$ cat src/rtl/ahb_pkg.sv
// Shared AHB-Lite encodings and the line-fill FSM state type.
// No ports: constants and types only.
package ahb_pkg;

   localparam int unsigned WORD_W = 32;

   localparam logic [1:0] HTRANS_IDLE   = 2'b00;
   localparam logic [1:0] HTRANS_NONSEQ = 2'b10;
   localparam logic [1:0] HTRANS_SEQ    = 2'b11;

   localparam logic [2:0] HBURST_INCR4  = 3'b011;
   localparam logic [2:0] HSIZE_WORD    = 3'b010;

   typedef enum logic [1:0] {
      FILL_IDLE  = 2'b00,
      FILL_ADDR  = 2'b01,
      FILL_BURST = 2'b10,
      FILL_DONE  = 2'b11
   } fill_state_t;

endpackage

$ cat src/rtl/fill_line_buffer.sv
// Cache-line assembly register: one 32-bit slot written per accepted beat.
// Ports: clk, rst (sync, active-high), wr_en/wr_slot/wr_data (beat write),
//        line (assembled line, beat k in bits [32k+31:32k]).
module fill_line_buffer
   import ahb_pkg::*;
#(
   parameter int unsigned LINE_BITS = 128
) (
   input  logic                                  clk,
   input  logic                                  rst,
   input  logic                                  wr_en,
   input  logic [$clog2(LINE_BITS/WORD_W)-1:0]   wr_slot,
   input  logic [WORD_W-1:0]                     wr_data,
   output logic [LINE_BITS-1:0]                  line
);

   localparam int unsigned BEATS  = LINE_BITS / WORD_W;
   localparam int unsigned SLOT_W = $clog2(BEATS);

   logic [LINE_BITS-1:0] line_d, line_q;

   // Replace only the addressed slot; other slots keep their contents.
   always_comb begin
      line_d = line_q;
      for (int unsigned k = 0; k < BEATS; k++) begin
         if (wr_en && (wr_slot == SLOT_W'(k))) begin
            line_d[k*WORD_W +: WORD_W] = wr_data;
         end
      end
   end

   always_ff @(posedge clk) begin
      if (rst) begin
         line_q <= '0;
      end else begin
         line_q <= line_d;
      end
   end

   assign line = line_q;

endmodule

$ cat src/rtl/ahb_line_fill_ctrl.sv
// AHB-Lite read master refilling one I-cache line with a single INCR4 burst.
// Ports: clk, rst (sync, active-high); cache side mem_req/mem_addr in,
//        mem_data/mem_ready/mem_err out; AHB side haddr/htrans/hburst/hsize/
//        hwrite out, hrdata/hready/hresp in.
module ahb_line_fill_ctrl
   import ahb_pkg::*;
#(
   parameter int unsigned ADDR_W    = 32,
   parameter int unsigned LINE_BITS = 128
) (
   input  logic                 clk,
   input  logic                 rst,
   input  logic                 mem_req,
   input  logic [ADDR_W-1:0]    mem_addr,
   output logic [LINE_BITS-1:0] mem_data,
   output logic                 mem_ready,
   output logic                 mem_err,
   output logic [ADDR_W-1:0]    haddr,
   output logic [1:0]           htrans,
   output logic [2:0]           hburst,
   output logic [2:0]           hsize,
   output logic                 hwrite,
   input  logic [WORD_W-1:0]    hrdata,
   input  logic                 hready,
   input  logic                 hresp
);

   localparam int unsigned BEATS  = LINE_BITS / WORD_W;
   localparam int unsigned OFF_W  = $clog2(LINE_BITS / 8);
   localparam int unsigned D_W    = $clog2(BEATS);
   localparam int unsigned A_W    = $clog2(BEATS + 1);
   localparam int unsigned BYTE_W = OFF_W - D_W;

   localparam logic [A_W-1:0] A_END  = A_W'(BEATS);
   localparam logic [D_W-1:0] D_LAST = D_W'(BEATS - 1);

   fill_state_t       state_d, state_q;
   logic [A_W-1:0]    acnt_d, acnt_q;
   logic [D_W-1:0]    dcnt_d, dcnt_q;
   logic              err_d, err_q;
   logic              cancel_d, cancel_q;
   logic [ADDR_W-1:0] haddr_d, haddr_q;
   logic [1:0]        htrans_d, htrans_q;
   logic              mem_ready_d, mem_ready_q;
   logic              mem_err_d, mem_err_q;
   logic              buf_we;

   // Offset-within-line bits of the miss address never matter.
   logic unused_addr_lsbs;
   assign unused_addr_lsbs = ^mem_addr[OFF_W-1:0];

   // Next-state, counters and registered bus/cache outputs.
   always_comb begin
      state_d     = state_q;
      acnt_d      = acnt_q;
      dcnt_d      = dcnt_q;
      err_d       = err_q;
      cancel_d    = cancel_q;
      haddr_d     = haddr_q;
      buf_we      = 1'b0;
      htrans_d    = HTRANS_IDLE;
      mem_ready_d = 1'b0;
      mem_err_d   = 1'b0;

      case (state_q)
         FILL_IDLE: begin
            if (mem_req) begin
               state_d  = FILL_ADDR;
               acnt_d   = '0;
               dcnt_d   = '0;
               err_d    = 1'b0;
               cancel_d = 1'b0;
               haddr_d  = {mem_addr[ADDR_W-1:OFF_W], OFF_W'(0)};
            end
         end
         FILL_ADDR: begin
            if (hready) begin
               state_d = FILL_BURST;
               acnt_d  = A_W'(1);
               haddr_d = {haddr_q[ADDR_W-1:OFF_W], acnt_d[D_W-1:0], BYTE_W'(0)};
            end
         end
         FILL_BURST: begin
            if (hresp) begin
               // Two-cycle ERROR: cancel on the first, finish on the second.
               cancel_d = 1'b1;
               if (hready) begin
                  err_d   = 1'b1;
                  state_d = FILL_DONE;
               end
            end else if (hready) begin
               buf_we = 1'b1;
               if (acnt_q != A_END) begin
                  acnt_d = acnt_q + A_W'(1);
                  if (acnt_d != A_END) begin
                     haddr_d = {haddr_q[ADDR_W-1:OFF_W], acnt_d[D_W-1:0], BYTE_W'(0)};
                  end
               end
               if (dcnt_q == D_LAST) begin
                  state_d = FILL_DONE;
               end else begin
                  dcnt_d = dcnt_q + D_W'(1);
               end
            end
         end
         FILL_DONE: begin
            state_d = FILL_IDLE;
         end
         default: begin
            state_d = FILL_IDLE;
         end
      endcase

      case (state_d)
         FILL_ADDR:  htrans_d = HTRANS_NONSEQ;
         FILL_BURST: htrans_d = ((acnt_d != A_END) && !cancel_d) ? HTRANS_SEQ : HTRANS_IDLE;
         default:    htrans_d = HTRANS_IDLE;
      endcase

      mem_ready_d = (state_d == FILL_DONE);
      mem_err_d   = (state_d == FILL_DONE) && err_d;
   end

   always_ff @(posedge clk) begin
      if (rst) begin
         state_q     <= FILL_IDLE;
         acnt_q      <= '0;
         dcnt_q      <= '0;
         err_q       <= 1'b0;
         cancel_q    <= 1'b0;
         haddr_q     <= '0;
         htrans_q    <= HTRANS_IDLE;
         mem_ready_q <= 1'b0;
         mem_err_q   <= 1'b0;
      end else begin
         state_q     <= state_d;
         acnt_q      <= acnt_d;
         dcnt_q      <= dcnt_d;
         err_q       <= err_d;
         cancel_q    <= cancel_d;
         haddr_q     <= haddr_d;
         htrans_q    <= htrans_d;
         mem_ready_q <= mem_ready_d;
         mem_err_q   <= mem_err_d;
      end
   end

   fill_line_buffer #(
      .LINE_BITS (LINE_BITS)
   ) u_line_buf (
      .clk     (clk),
      .rst     (rst),
      .wr_en   (buf_we),
      .wr_slot (dcnt_q),
      .wr_data (hrdata),
      .line    (mem_data)
   );

   // The pending transfer is withdrawn in the very cycle ERROR first appears.
   assign htrans    = ((state_q == FILL_BURST) && hresp) ? HTRANS_IDLE : htrans_q;
   assign haddr     = haddr_q;
   assign mem_ready = mem_ready_q;
   assign mem_err   = mem_err_q;
   assign hburst    = HBURST_INCR4;
   assign hsize     = HSIZE_WORD;
   assign hwrite    = 1'b0;

endmodule

$ cat config.mk
export PLATFORM = asap7
export DESIGN_NAME = ahb_line_fill_ctrl
export DESIGN_NICKNAME = d
export VERILOG_FILES = /design/src/rtl/ahb_pkg.sv /design/src/rtl/fill_line_buffer.sv /design/src/rtl/ahb_line_fill_ctrl.sv
export SDC_FILE = /design/constraint.sdc
export NUM_CORES = 1
export LEC_CHECK = 0
export ABC_AREA = 1
export BUFFER_PORTS_ARGS = -buffer_cell BUFx3_ASAP7_75t_R
export CAP_MARGIN = 20
export CORE_UTILIZATION = 55
export CORNER = BC
export DETAILED_ROUTE_END_ITERATION = 8
export PLACE_DENSITY_LB_ADDON = 0.25
export SLEW_MARGIN = 10
export SYNTH_ARGS = -nofsm -noshare
export SYNTH_HDL_FRONTEND = slang
export SYNTH_HIERARCHICAL = 1
export SYNTH_MINIMUM_KEEP_SIZE = 0
export SYNTH_SLANG_ARGS = --single-unit
$ cat constraint.sdc
# times in ps, capacitances in fF
create_clock -name clk -period 220 [get_ports clk]
set_input_delay 11 -clock clk [delete_from_list [all_inputs] [get_ports clk]]
set_output_delay 11 -clock clk [all_outputs]
set_load 0.5 [all_outputs]
$ cat asap7_excerpts/config.mk
# Excerpt of asap7/config.mk
# A value set with ?= is a default, which the design's own settings replace.
export DONT_USE_CELLS          = *x1p*_ASAP7* *xp*_ASAP7*
export DONT_USE_CELLS          += SDF* ICG*
export MIN_ROUTING_LAYER       ?= M2
export MIN_CLK_ROUTING_LAYER   ?= M4
export MAX_ROUTING_LAYER       ?= M7
$ cat asap7_excerpts/tech.lef
# Excerpt of asap7/lef/asap7_tech_1x_201209.lef
LAYER M2
  TYPE ROUTING ;
  DIRECTION HORIZONTAL ;
  WIDTH 0.018 ;
  PITCH 0.045 0.036 ;
END M2
LAYER M3
  TYPE ROUTING ;
  DIRECTION VERTICAL ;
  PITCH 0.036 ;
  WIDTH 0.018 ;
END M3
LAYER M4
  TYPE ROUTING ;
  DIRECTION HORIZONTAL ;
  PITCH 0.048 ;
  WIDTH 0.024 ;
END M4
LAYER M5
  TYPE ROUTING ;
  DIRECTION VERTICAL ;
  PITCH 0.048 ;
  WIDTH 0.024 ;
END M5
LAYER M6
  TYPE ROUTING ;
  DIRECTION HORIZONTAL ;
  PITCH 0.064 ;
  WIDTH 0.032 ;
END M6
LAYER M7
  TYPE ROUTING ;
  DIRECTION VERTICAL ;
  PITCH 0.064 ;
  WIDTH 0.032 ;
  TYPE ROUTING ;
  DIRECTION VERTICAL ;
END M7
# Excerpt of asap7/lef/asap7sc7p5t_28_R_1x_220121a.lef
SITE asap7sc7p5t
  CLASS CORE ;
  SIZE 0.054 BY 0.270 ;
END asap7sc7p5t
$ cat asap7_excerpts/setRC.tcl
# Excerpt of asap7/setRC.tcl
# kohm/um and fF/um, for estimates until the routed wires are extracted.
set_layer_rc -layer M2 -resistance 4.62311E-02 -capacitance 1.84542E-01
set_layer_rc -layer M3 -resistance 3.63251E-02 -capacitance 1.53955E-01
set_layer_rc -layer M4 -resistance 2.03083E-02 -capacitance 1.89434E-01
set_layer_rc -layer M5 -resistance 1.93005E-02 -capacitance 1.71593E-01
set_layer_rc -layer M6 -resistance 1.18619E-02 -capacitance 1.76146E-01
set_layer_rc -layer M7 -resistance 1.25311E-02 -capacitance 1.47030E-01
set_wire_rc -signal -resistance 3.23151E-02 -capacitance 1.73323E-01
set_wire_rc -clock -resistance 5.13971E-02 -capacitance 1.44549E-01
$ cat asap7_excerpts/cells.lib
/* Excerpt of the cell library that the flow read, with its values unchanged. It holds, for a
   selection of cell families, the type with the most instances after synthesis of run 1. It also
   covers part of the worst setup path after layout of run 1. Some of that path's arcs have their
   delay table, in full. Units and nominal conditions, the same in each file, are given once.
   Everything else is left out. */
/* asap7/lib/NLDM/asap7sc7p5t_AO_RVT_FF_nldm_211120.lib.gz */
library (asap7sc7p5t_AO_RVT_FF_nldm_211120) {
  delay_model : table_lookup;
  capacitive_load_unit (1,ff);
  leakage_power_unit : "1pW";
  time_unit : "1ps";
  voltage_unit : "1V";
  input_threshold_pct_fall : 50;
  input_threshold_pct_rise : 50;
  nom_temperature : 0;
  nom_voltage : 0.77;
  output_threshold_pct_fall : 50;
  output_threshold_pct_rise : 50;
  slew_lower_threshold_pct_fall : 10;
  slew_lower_threshold_pct_rise : 10;
  slew_upper_threshold_pct_fall : 90;
  slew_upper_threshold_pct_rise : 90;
  operating_conditions (PVT_0P77V_0C) {
    process : 1;
    temperature : 0;
    voltage : 0.77;
  }
  lu_table_template (delay_template_7x7_x1) {
    variable_1 : input_net_transition;
    variable_2 : total_output_net_capacitance;
  }
  cell (AOI21x1_ASAP7_75t_R) {
    area : 0.11664;
    pin (Y) {
      direction : output;
      function : "(!A1 * !B) + (!A2 * !B)";
      timing () {
        related_pin : "A2";
        timing_sense : negative_unate;
        timing_type : combinational;
        cell_fall (delay_template_7x7_x1) {
          index_1 ("5, 10, 20, 40, 80, 160, 320");
          index_2 ("0.36, 0.72, 1.44, 2.88, 5.76, 11.52, 23.04");
          values ( \
            "5.28739, 6.04325, 7.53782, 10.4532, 16.2292, 27.7124, 50.6482", \
            "6.09042, 6.92913, 8.51255, 11.4528, 17.2284, 28.7081, 51.6415", \
            "7.27869, 8.257, 10.0469, 13.3079, 19.2672, 30.7599, 53.7138", \
            "8.80713, 10.0276, 12.2812, 16.0728, 22.8223, 34.6304, 57.8211", \
            "10.6259, 12.1806, 15.0858, 19.9442, 28.0086, 41.7777, 65.9898", \
            "12.4408, 14.5163, 18.3379, 24.6605, 35.0639, 52.0002, 79.5006", \
            "13.6855, 16.3585, 21.3921, 29.8121, 43.5337, 65.3478, 99.3846" \
          );
        }
      }
    }
    pin (A1) {
      direction : input;
      capacitance : 1.23979;
    }
    pin (A2) {
      direction : input;
      capacitance : 1.08977;
    }
    pin (B) {
      direction : input;
      capacitance : 1.24162;
    }
  }
}
/* asap7/lib/NLDM/asap7sc7p5t_INVBUF_RVT_FF_nldm_220122.lib.gz */
library (asap7sc7p5t_INVBUF_RVT_FF_nldm_211120) {
  lu_table_template (delay_template_7x7_x1) {
    variable_1 : input_net_transition;
    variable_2 : total_output_net_capacitance;
  }
  cell (BUFx2_ASAP7_75t_R) {
    area : 0.0729;
    pin (Y) {
      direction : output;
      function : "A";
      timing () {
        related_pin : "A";
        timing_sense : positive_unate;
        timing_type : combinational;
        cell_rise (delay_template_7x7_x1) {
          index_1 ("5, 10, 20, 40, 80, 160, 320");
          index_2 ("1.44, 2.88, 5.76, 11.52, 23.04, 46.08, 92.16");
          values ( \
            "12.833, 15.1458, 19.2469, 27.0069, 42.2618, 72.6543, 133.354", \
            "14.375, 16.6819, 20.7855, 28.5441, 43.7948, 74.1835, 134.892", \
            "17.1077, 19.4002, 23.4934, 31.2509, 46.5124, 76.8973, 137.61", \
            "20.8177, 23.184, 27.2907, 35.1222, 50.3904, 80.7705, 141.482", \
            "25.6039, 28.1015, 32.3042, 40.0777, 55.4388, 85.8452, 146.558", \
            "31.6728, 34.398, 38.8072, 46.5747, 61.8341, 92.0182, 152.527", \
            "38.4882, 41.6179, 46.4592, 54.3858, 69.8277, 100.137, 160.306" \
          );
        }
      }
    }
    pin (A) {
      direction : input;
      capacitance : 0.577042;
    }
  }
  cell (INVx1_ASAP7_75t_R) {
    area : 0.04374;
    leakage_power () {
      value : 32.6162;
    }
    pin (Y) {
      direction : output;
      function : "!A";
    }
    pin (A) {
      direction : input;
      capacitance : 0.683716;
    }
  }
}
/* asap7/lib/NLDM/asap7sc7p5t_OA_RVT_FF_nldm_211120.lib.gz */
library (asap7sc7p5t_OA_RVT_FF_nldm_211120) {
  cell (OAI21x1_ASAP7_75t_R) {
    area : 0.11664;
    leakage_power () {
      value : 91.5746;
    }
    pin (Y) {
      direction : output;
      function : "(!A1 * !A2) + (!B)";
    }
    pin (A1) {
      direction : input;
      capacitance : 1.23921;
    }
    pin (A2) {
      direction : input;
      capacitance : 1.07892;
    }
    pin (B) {
      direction : input;
      capacitance : 1.37889;
    }
  }
}
/* asap7/lib/NLDM/asap7sc7p5t_SEQ_RVT_FF_nldm_220123.lib */
library (asap7sc7p5t_SEQ_RVT_FF_nldm_220123) {
  cell (DFFHQNx1_ASAP7_75t_R) {
    area : 0.2916;
    leakage_power () {
      value : 150.698;
    }
    pin (QN) {
      direction : output;
      function : "IQN";
    }
    pin (CLK) {
      direction : input;
      capacitance : 0.52201;
    }
    pin (D) {
      direction : input;
      capacitance : 0.62135;
    }
    ff (IQN,IQNN) {
      clocked_on : "CLK";
      next_state : "!D";
    }
  }
}
# Cells and area after synthesis of run 1, for the excerpt's cell types
# lib_cell n total_area_um2
set synth_cells_by_type {}
lappend synth_cells_by_type {INVx1 172 7.523}
lappend synth_cells_by_type {DFFHQNx1 171 49.864}
lappend synth_cells_by_type {OAI21x1 132 15.396}
lappend synth_cells_by_type {AOI21x1 106 12.364}
lappend synth_cells_by_type {BUFx2 51 3.718}
lappend synth_cells_by_type {{other types (25)} 312 36.858}
lappend synth_cells_by_type {{all cells} 944 125.723}

# Slew, load and delay along the final worst setup path of run 1
# Extracted parasitics: loads include the wires, and delays are computed at the effective capacitance, not at the whole load.
dict set report layout_path_start {
  path_type {flip-flop to flip-flop}
  launch_clk_at_ps 62.8
}
# lib_cell pins edge_in_out wire_delay_in_ps in_slew_ps fanout output_load_fF cell_delay_ps
set layout_arcs {}
lappend layout_arcs {DFFHQNx1 {CLK -> QN} {rise -> rise} 0.0 15.2 2 3.33 46.8}
lappend layout_arcs {INVx4 {A -> Y} {rise -> fall} 0.1 28.8 2 3.11 8.1}
lappend layout_arcs {NAND2x2 {B -> Y} {fall -> rise} 0.3 10.3 3 5.75 13.5}
lappend layout_arcs {NOR2x2 {B -> Y} {rise -> fall} 1.5 26.4 8 10.53 22.2}
lappend layout_arcs {NAND2x2 {B -> Y} {fall -> rise} 1.9 34.7 3 3.77 17.6}
lappend layout_arcs {NOR2x2 {B -> Y} {rise -> fall} 0.3 23.5 2 2.15 10.6}
lappend layout_arcs {BUFx6f {A -> Y} {fall -> fall} 0.1 19.3 21 50.45 31.0}
lappend layout_arcs {NAND2x2 {B -> Y} {fall -> rise} 10.1 60.3 1 0.68 13.8}
lappend layout_arcs {BUFx2 {A -> Y} {rise -> rise} 0.1 14.7 1 1.19 15.2}
lappend layout_arcs {AOI21x1 {A2 -> Y} {rise -> fall} 0.1 7.0 1 0.67 6.3}
dict set report layout_capture {
  t_arrival_ps 262.5
  t_required_ps 276.6
  slack_ps 14.1
}

==> summary by stage, run 1 <==
Outcome
The run finished, with violations left. The final reports fail on negative hold slack.

Critical path
For the worst flop-to-flop path, the logic depth is 9. The cell at the slowest stage of the critical path is DFFHQNx1. Tracing the worst setup path back leads to its startpoint at state_q[1]. The critical path is of the reg -> reg type. The most numerous cell type found on the critical path is NAND2x2.

The largest incremental delay on the critical path is 47 ps. The beginning of the worst register-to-register path is state_q[1]. The internal reg-to-reg setup slack is 14 ps. The element type at the critical path start is a flip-flop. The critical path goes through INVx4 > NAND2x2 > NOR2x2 > NAND2x2 > NOR2x2 > BUFx6f > NAND2x2 > BUFx2 > AOI21x1.

STA puts the critical path data arrival time at 263 ps. The capture point of the worst reg-to-reg path is u_line_buf/line[90]. At the worst endpoint, the required time is 277 ps. The largest fanout on the critical path is 21.

The nature of the critical path endpoint is a flip-flop.

Clock tree
The root buffer cell chosen for the clock tree is BUFx4. The clock-pin slew on the worst setup and hold paths is 15 ps. The clock net in this run drives a total of 171 sinks. The post-cts sizing count is 0. Counting the buffers created by CTS gives 17. The number of H-tree branching levels is 4. The clock tree from TritonCTS is done.

The longest clock path from root to sink contains 2 buffers. The later pin in the worst-skew pair is clocked with a latency of 63 ps.

Layout
Of the cells placed in the final design, the portion with a size suffix greater than 1 is 48.5%. The footprint of the flip-flops and latches is 49.9 µm². The number of standard cells in the layout, taps in and fillers out is 1507. Once layout is done, the placed cells without fillers occupy 169 µm². The repair_antennas step left the layout with diodes totalling 0. The area growth from synthesis to layout is 34.8%. The net count reported at finish is 1453. The area taken by multi-input logic gates is 60.7 µm².

The layout has 1042 filler cells.

STA
The final cycle utilization of the critical path is 93.6%. Setup violations remaining at the end of the flow were counted as 0. Setup repair after global routing left no endpoint under its margin.

After routing, the total negative slack on setup checks comes to 0 ps. On the final layout, the worst clock skew is 4.19 ps. The time the final worst path needs with I/O delays and setup is 206 ps.

The number of max-slew violations in the final report was 0. The number of endpoints with negative hold slack in the final report was 2. The transition time of the tightest slew-check pin is 214 ps. The tightest hold path in the finished design has a slack of -4.11 ps.

Static timing analysis puts the maximum clock frequency at 4860 MHz. Measured against its own limit, the worst slew margin works out to 33.1%.

Route
The via total after detailed routing is 9614. For this block, wires on M2 add up to 1100 µm. Using the TritonRoute via totals, the vias-per-cell ratio works out to 6.38. The final wirelength is 2900 µm. The first detailed-routing pass took 4 iterations.

The routed wire length on M3 is 1440 µm. For this run, design rule violations remaining after detail routing come to 0. The detailed router finished its first iteration with 81 violations. The count of nets left with antenna violations after detail routing is 0. Wire segments on M4 add up to 250 µm in the final route. The routed wire length per instance is 1.93 µm.

Synth
The count of synthesis-stage warnings from yosys is 33. For this run, the register share of the synthesized area comes to 39.7%. In the synthesized netlist, the number of instances is 944. The average instance area after synthesis is 0.133 µm². For this run, asynchronously set or reset flops after synthesis account for 0%. After synthesis, the cell types taking the most area are DFFHQNx1, OAI21x1, AOI21x1. The largest total area in the synthesized netlist belongs to DFFHQNx1. The commonest cells after synthesis are INVx1, DFFHQNx1, OAI21x1, AOI21x1, NAND3x1. After synthesis, the largest area contributor takes up 39.7% of total cell area. The number of different library cells used by synthesis comes to 30. The flip-flop and latch count after synthesis is 171. Yosys instantiated no cell more often than INVx1. For this run, the leading register cell type out of synthesis is DFFHQNx1.

The cell area after synthesis is 126 µm².

Placed design
During placement, the flow inserted port buffers numbering 226. The congestion estimate from routability-driven global placement came to 0.538. Summed over all nets, the half-perimeter wirelength after detailed placement is 1890 µm. Including well taps, the total number of placed cells is 1243. In this run the cell area measured after placement is 146 µm².

Global routing
The maximum number of pins on one net before global-route repair is 66. The first global-routing pass estimated 4650 µm of wire. The via count of the first global-routing pass came to 9196.

Global routing used 12.1% of the available tracks across all layers. After global routing the overflow that remains totals 0.

Pwr
The power density over cell area is 16700 nW/µm². For this design the static power due to leakage is 115 nW. IR analysis of the VDD net gives a maximum drop of 7450 µV.

Floorplanning
In this run the core area contains 55 standard-cell rows. The floorplan step defined a die boundary enclosing 293 µm². The region available for standard cell placement spans 224 µm². The die span in y is 17.1 µm. The initial utilization of the core area, before any placement, comes to 56.2%. The I/O pin total is 240.

The die boundary width is 17.1 µm.

Worst hold path
The worst hold path begins at rst. The worst hold endpoint is u_line_buf/line[1]. In this run the worst hold path is classified as in -> reg. The worst hold path was traced through 4 stages.

Flow run
Across the run, the number of max-cap violations was 0.
==> final cells by class <==
cell class	instances	share of cell area [%]
clock buffers	21	2.59
clock inverters	11	1.44
inverters	181	4.83
multi-input cells	513	35.8
flip-flops and latches	171	29.4
well taps	110	1.89
tie cells	9	0.232
repair buffers	491	23.8
==> kinds of logic after synthesis <==
group / after synthesis / synth area share, %
and+or+nand+nor: 211 / 20.8
DFF: 171 / 39.7
xor gates and xnor gates: 1 / 0.128
other: 2 / 0.0696
buffers and inverters: 258 / 12.0
AOI/OAI and AO/OA: 301 / 27.3
==> where the power goes <==
group	internal, mW	leakage (nW)	total (mW)	switching, mW
Combinational	0.216	81.4	0.450	0.234
Sequential	1.22	28.1	1.23	0.0126
Clock	0.611	5.37	1.14	0.529
==> critical path, delay by kind of cell (launching register included) <==
kind | cells | cell delay (ps)
compound gates | 1 | 6
buf+inv | 3 | 54
flops | 1 | 47
simple gates | 5 | 78
==> per-stage QoR <==
step                utilization (%)  hold slack, ps  setup slack, ps  power (mW)
global route                   75.7            4.67             4.45        2.88
global placement               65.1            32.4             19.0        1.62
floorplan                         -            13.9             19.9        1.50
detailed placement             65.1            32.8             15.0        1.62
CTS                            75.5            1.54             6.71        2.83
finish                         75.7           -4.11             14.1        2.82
==> flip-flops by register name, indices dropped and copies added (netlist names) <==
name             flops
state_q              2
haddr               30
mem_ready            1
htrans_q             2
mem_err              1
u_line_buf/line    128
cancel_q             1
dcnt_q               2
err_q                1
acnt_q               3
==> repair_timing <==
| item | 4_1_cts | 5_1_grt |
|---|---|---|
| hold endpoints to repair | 171 | 0 |
| hold buffers | 226 | 0 |
| endpoints found under the setup margin | 0 | 5 |
| setup buffers | 0 | 6 |
==> placed cells by master (no fill, tap or decap), types with 6 or more instances in the layout <==
cell and count:
BUFx3 254, DFFHQNx1 171, TIELOx1 6, NOR2x1 42, NAND2x2 38, INVx1 169, AOI21x1 106, AND2x2 39
NAND2x1 12, BUFx6f 11, OAI21x1 132, INVx2 7, BUFx10 16, BUFx2 226, OA21x2 58, NAND3x1 67
==> how the worst max path moves through the flow <==
| stage | cells past startpoint | endpoint |
|---|---|---|
| 2_1_floorplan | 8 | u_line_buf/line[65] |
| 3_3_place_gp | 8 | u_line_buf/line[90] |
| 3_5_place_dp | 8 | u_line_buf/line[92] |
| 4_1_cts | 9 | u_line_buf/line[90] |
| 5_1_grt | 9 | u_line_buf/line[124] |
| 6_report | 9 | u_line_buf/line[90] |
==> metal layers <==
layer / share of wire, % / vias to the layer above / track usage [%]
M1: - / 3832 / -
M2: 38 / 5081 / 27.1
M3: 50 / 550 / 24.4
M4: 8.6 / 151 / 3.78
M5: 3.9 / 0 / 3.47
M6: 0 / 0 / 0
M7: 0 / - / 0
Power figures use the tool's default switching activity.
==> run 2, diff against run 1 <==
Settings changed: RECOVER_POWER set to 25.
==> summary by stage, run 2 (synthesized netlist as in run 1, its figures left out) <==
STA
Setup repair after global routing left no endpoint under its margin. In the final timing run, aggregate negative setup slack is 0 ps. Setup violations remaining at the end of the flow were counted as 0. The clock period could shrink to 207 ps.

The tightest hold margin is -3.85 ps. At the pin with the least slew margin, the transition time is 209 ps. On the final layout, the worst clock skew is 4.18 ps. The final cycle utilization of the critical path is 94.0%.

The number of endpoints with negative hold slack in the final report is 1. The number of max-slew violations in the final report is 0. Static timing analysis puts the maximum clock frequency at 4840 MHz.

The worst pin sits at a relative slew slack of 34.8%.

Critical path
In this design, the critical path's most frequently occurring cell is NAND2x2. The kind of cell with the highest combined delay on the critical path is simple AND/OR/NAND/NOR gates. In this run the critical register-to-register path is captured at u_line_buf/line[90].

The beginning of the worst register-to-register path is state_q[1]. The largest individual stage delay along the critical path comes from the cell DFFHQNx1. The data arrival at the endpoint of the critical path is 263 ps.

The buffers plus inverters on the worst setup path is 3. The largest fanout on the critical path is 21. The largest incremental delay on the critical path is 47 ps. The internal reg-to-reg setup slack is 13 ps.

STA classifies the critical path startpoint as a flip-flop. The startpoint of the worst setup timing path is state_q[1]. The required time of the critical path is 277 ps.

The critical path runs through a total of 9 cells. Measured in cells, the most critical reg-to-reg path has a length of 9. The critical path goes through INVx4 > NAND2x2 > NOR2x2 > NAND2x2 > NOR2x2 > BUFx6f > NAND2x2 > BUFx2 > AOI21x1. The category of the critical setup timing path is reg -> reg.

The nature of the critical path endpoint is a flip-flop. The termination of the worst setup path is u_line_buf/line[90].

Clock tree
The longest clock path from root to sink contains 2 buffers. TritonCTS created 17 clock buffers. Clock latency on the worst-skew pair, taken at its later pin, is 63 ps. The number of H-tree branching levels is 4. Clock-pin slew was measured on the worst setup and hold paths at 15 ps.

The clock tree root buffer cell is BUFx4. Counting every sink on the clock net gives 171. TritonCTS built the clock tree.

Route
The M2 wire length is 1100 µm. The routed length on M4 is 258 µm. The first-pass detailed-route iteration total is 4. In the routed layout, each cell is associated on average with a via count of 6.40. The post-detailed-route DRC marker count is 0. The via total after detailed routing is 9651. After detailed routing, the total wire length is 2910 µm. Once detail routing completed, the nets flagged for antenna violations numbered 0.

The routed wire length on M3 is 1450 µm. The detailed router used layers up to and including M5. The routed wire length per instance is 1.93 µm. The violation count after the first detailed-route iteration is 99.

Outcome
The checks that failed: negative hold slack. The run finished, with violations left.

Floorplanning
The core area is 224 µm². The I/O pin total is 240. The floorplan die area is 293 µm². For this configuration, the core starts out at a cell density of 56.2%. The die is 17.1 µm tall.

The die boundary width is 17.1 µm. The number of placement rows is 55.

Pwr
The internal power is 2.04 mW. In this run the power spent charging and discharging nets is 775 µW. The peak supply drop is 7420 µV. The standby leakage power is 112 nW. Power spread over the standard cell area amounts to 16700 nW/µm².

Combinational logic burns 15.7% of the power. The proportion of power drawn by the clock network is 40.5%. Sequential cells account for 43.8% of the total power.

The total power of the final layout is 2.81 mW. In this run switching power makes up 27.5% of total power.

Placed design
After detailed placement, the design holds a cell count of 1243. Input and output buffers added on the ports amount to 226. The HPWL after detailed placement is 1890 µm.

At the end of routability-driven placement, the weighted congestion stood at 0.538.

Layout
The library cell used most frequently in the layout, excluding fill and tap cells, is BUFx2. The number of standard cells in the layout, taps in and fillers out is 1507. Cells fill 75.2% of the core in the end.

The number of diodes is 0. The area growth from synthesis to layout is 33.8%. In the layout the commonest cells are BUFx2, BUFx3, DFFHQNx1. The number of inserted filler cells in the final layout is 1094.

Of the cells placed in the final design, the portion with a size suffix greater than 1 is 48.5%. The net count reported at finish is 1453. The flip-flop count of the largest register, all copies and words added is 128.

Global routing
The total congestion overflow is 0. The via count of the first global-routing pass is 9196. Entering global routing, the biggest net connects 66 pins. The overall global routing resource usage is 12.1%. The first global-routing pass estimated 4650 µm of wire.

Flow run
Max-cap violations in this run came to 0.

Worst hold path
The classification of the worst-slack hold path is in -> reg.
run 2: cell types whose count changed in the layout (fill, tap and decap cells not counted):
cell,change
BUFx2,+82
BUFx3,-82
run 2: what timing repair did:
item                                    4_1_cts  5_1_grt
endpoints found under the setup margin        0        5
gates resized for setup                       0        0
hold endpoints to repair                    171        0
hold buffers                                226        0
setup buffers                                 0        6
run 2: tightest hold or removal path: cells and delay by family:
family | cells | cell delay, ps
AOI/OAI and AO/OA | 1 | 12
buffers and inverters | 3 | 44
run 2: final cells by class:
class	instances	area [µm²]	share of cell area, %
repair buffers	491	39.1	23.2
tie cells	9	0.394	0.234
well taps	110	3.21	1.91
flip-flops and latches	171	49.9	29.6
multi-input cells	513	60.7	36.1
clock buffers	21	4.39	2.61
inverters	181	8.18	4.86
clock inverters	11	2.43	1.45
run 2: per-layer routing:
metal | vias up | global-route usage [%]
M7 | - | 0
M6 | 0 | 0
M5 | 0 | 3.47
M4 | 149 | 3.78
M3 | 544 | 24.4
M2 | 5126 | 27.1
M1 | 3832 | -
run 2: worst min path at each step:
| stage | startpoint | end | cells past startpoint |
|---|---|---|---|
| after floorplan | hrdata[1] | u_line_buf/line[65] | 2 |
| after global placement | hrdata[31] | u_line_buf/line[127] | 3 |
| after detailed placement | hrdata[6] | u_line_buf/line[102] | 3 |
| after CTS | hready | haddr[2] | 7 |
| after global routing | hrdata[11] | u_line_buf/line[75] | 6 |
| final | rst | u_line_buf/line[1] | 4 |
run 2: power groups by stage:
stage / clock network, mW / registers, mW / logic (mW)
final: 1.14 / 1.23 / 0.442
after global routing: 1.19 / 1.23 / 0.459
after CTS: 1.15 / 1.23 / 0.443
after detailed placement: 0 / 1.27 / 0.351
after global placement: 0 / 1.27 / 0.350
after floorplan: 0 / 1.27 / 0.234
run 2: metrics by stage:
step,area [µm²],setup slack [ps]
4_1_cts,169,6.71
5_1_grt,168,4.45
3_3_place_gp,146,19.0
6_report,168,13.3
2_1_floorplan,126,19.9
3_5_place_dp,146,15.0
==> run 3, diff against run 2 <==
Clock period 220 ps to 230 ps, I/O delays scaled along.
==> summary by stage, run 3 (synthesized netlist as in run 1, its figures left out) <==
Layout
Excluding fillers, the count of instances in the completed layout stands at 1496. The flip-flop count of the largest register, all copies and words added is 128. The repair_antennas step left the layout with diodes totalling 0. The area growth from synthesis to layout is 32.7%.

Of the cells placed in the final design, the portion with a size suffix greater than 1 is 48.1%. Leaving out fill and tap cells, the most frequent cell in the layout is BUFx2. The top cell types in the final layout, fill and taps aside, are BUFx2, DFFHQNx1, INVx1, BUFx3, OAI21x1. The net count reported at finish is 1443. The cell area after layout is 167 µm².

Critical path
In this run the register-to-register setup slack is 13 ps. The category of the critical setup timing path is reg -> reg. The largest incremental delay on the critical path is 47 ps. The number of buffers and inverters on the critical path is 3.

In this run the worst path has a maximum fanout of 21. STA puts the critical path data required time at 286 ps. The cell family contributing the most delay on the critical path is simple AND/OR/NAND/NOR gates. For the worst setup path, the data arrival time is 273 ps.

For this design, the slowest cell found on the critical path is DFFHQNx1. STA classifies the critical path endpoint as a flip-flop. The cell type with the highest occurrence count on the critical path is NAND2x2. The element type at the critical path start is a flip-flop. Traced cell by cell, the critical path runs through INVx4 > NAND2x2 > NOR2x2 > NAND2x2 > NOR2x2 > BUFx6f > NAND2x2 > BUFx2 > AOI21x1.

Global routing
The via count of the first global-routing pass was 9398. Global routing finished with a remaining overflow of 0. Entering global routing, the biggest net connects 63 pins. The first global-routing pass estimated 4720 µm of wire. For this run, the total global-route usage over all layers was measured as 12.3%.

STA
Measured against its own limit, the worst slew margin works out to 49.2%. Setup repair after global routing left no endpoint under its margin. The number of setup violations in the final report is 0. The sum of negative setup slack is 0 ps. The transition time of the tightest slew-check pin is 163 ps. The final cycle utilization of the critical path is 94.4%. The number of endpoints with negative hold slack in the final report is 0. The number of max-slew violations in the final report is 0.

Clock skew on the completed layout was measured at 4.65 ps. The maximum clock rate is 4610 MHz. After layout, the minimum clock period comes to 217 ps.

Pwr
The peak supply drop is 10100 µV. Power spread over the standard cell area amounts to 16500 nW/µm². For this design the static power due to leakage is 112 nW.

The total power of the final layout is 2.75 mW.

Placed design
Input and output buffers added on the ports amount to 226. The placed instance area is 145 µm². The final estimated routing congestion in global placement is 0.543. The number of placed instances, taps included, is 1241. The final HPWL from detailed placement is 1890 µm.

Floorplanning
The initial utilization of the core area, before any placement, comes to 56.2%. For this design the top-level I/O count stands at 240. After floorplanning, the core was sized to cover 224 µm². The die covers 293 µm².

The number of placement rows is 55. The die span in y is 17.1 µm. The die boundary width is 17.1 µm.

Clock tree
Clock tree synthesis inserted a total of 17 buffers. The clock insertion delay at the later pin of the skew report is 63 ps. The clock net in this run drives a total of 171 sinks. The clock tree from TritonCTS is done. The clock tree root buffer cell is BUFx4. The deepest clock path buffer count is 2.

The buffer count from post-CTS setup fixing is 0. The number of H-tree branching levels is 4. After clock tree synthesis, the repair step resized 0 gates.

The clock-pin slew on the worst setup and hold paths is 15 ps. The number of hold-repair buffers added at the cts stage is 224.

Outcome
The run finished with clean final reports.

Route
The via count normalized by instance count is 6.49. The first-pass detailed-route iteration total is 4. The detailed router finished its first iteration with 148 violations. In this run the remaining antenna-violating nets after routing total 0.

The routed wire length per instance is 1.99 µm. The post-detailed-route DRC marker count is 0. The final wirelength is 2980 µm. The routed layout has 9712 vias.

Flow run
Across the run, the number of max-cap violations was 0.

Worst hold path
The tightest min-delay check is of the in -> reg type.
## run 3: worst paths after layout
check,start,to,cells after the start
worst max-delay path,state_q[1],u_line_buf/line[94],9
worst min register to register,u_line_buf/line[5],u_line_buf/line[5],3
worst max register to register,state_q[1],u_line_buf/line[94],9
worst min-delay path,rst,u_line_buf/line[2],4
## run 3: layer usage
layer	up-vias	part of all wire, %	GRT usage (%)	wire [µm]
M7	-	0	0	0
M6	0	0	0	0
M5	0	3.5	3.30	104
M4	149	9.5	3.92	282
M3	564	50	25.3	1490
M2	5188	37	27.4	1110
M1	3811	-	-	-
## run 3: power by group
part           leakage, nW  internal [mW]  switching (mW)
logic                 77.9          0.199           0.225
clock network         5.76          0.681           0.470
registers             28.1           1.17          0.0121
## run 3: cell type report
type	instances	area, µm²
Tap cell	110	3.21
Inverter	181	8.18
Multi-Input combinational cell	513	60.7
Timing Repair Buffer	481	38.3
Clock inverter	7	0.948
Tie cell	9	0.394
Sequential cell	171	49.9
Clock buffer	24	5.34
Fill cell	1116	56.9
## run 3: stage by stage
step / setup slack (ps) / util [%] / hold WS [ps]
after floorplan: 29.9 / - / 14.4
after global placement: 20.8 / 65.0 / 33.2
after detailed placement: 19.6 / 65.0 / 33.4
after CTS: 19.8 / 75.1 / 1.18
after global routing: 5.63 / 74.6 / 1.59
final: 12.9 / 74.6 / 2.16
## run 3: worst min-delay path: stages
cell and delay, ps:
BUFx2 11, BUFx3 15, BUFx6f 24, AOI21x1 11
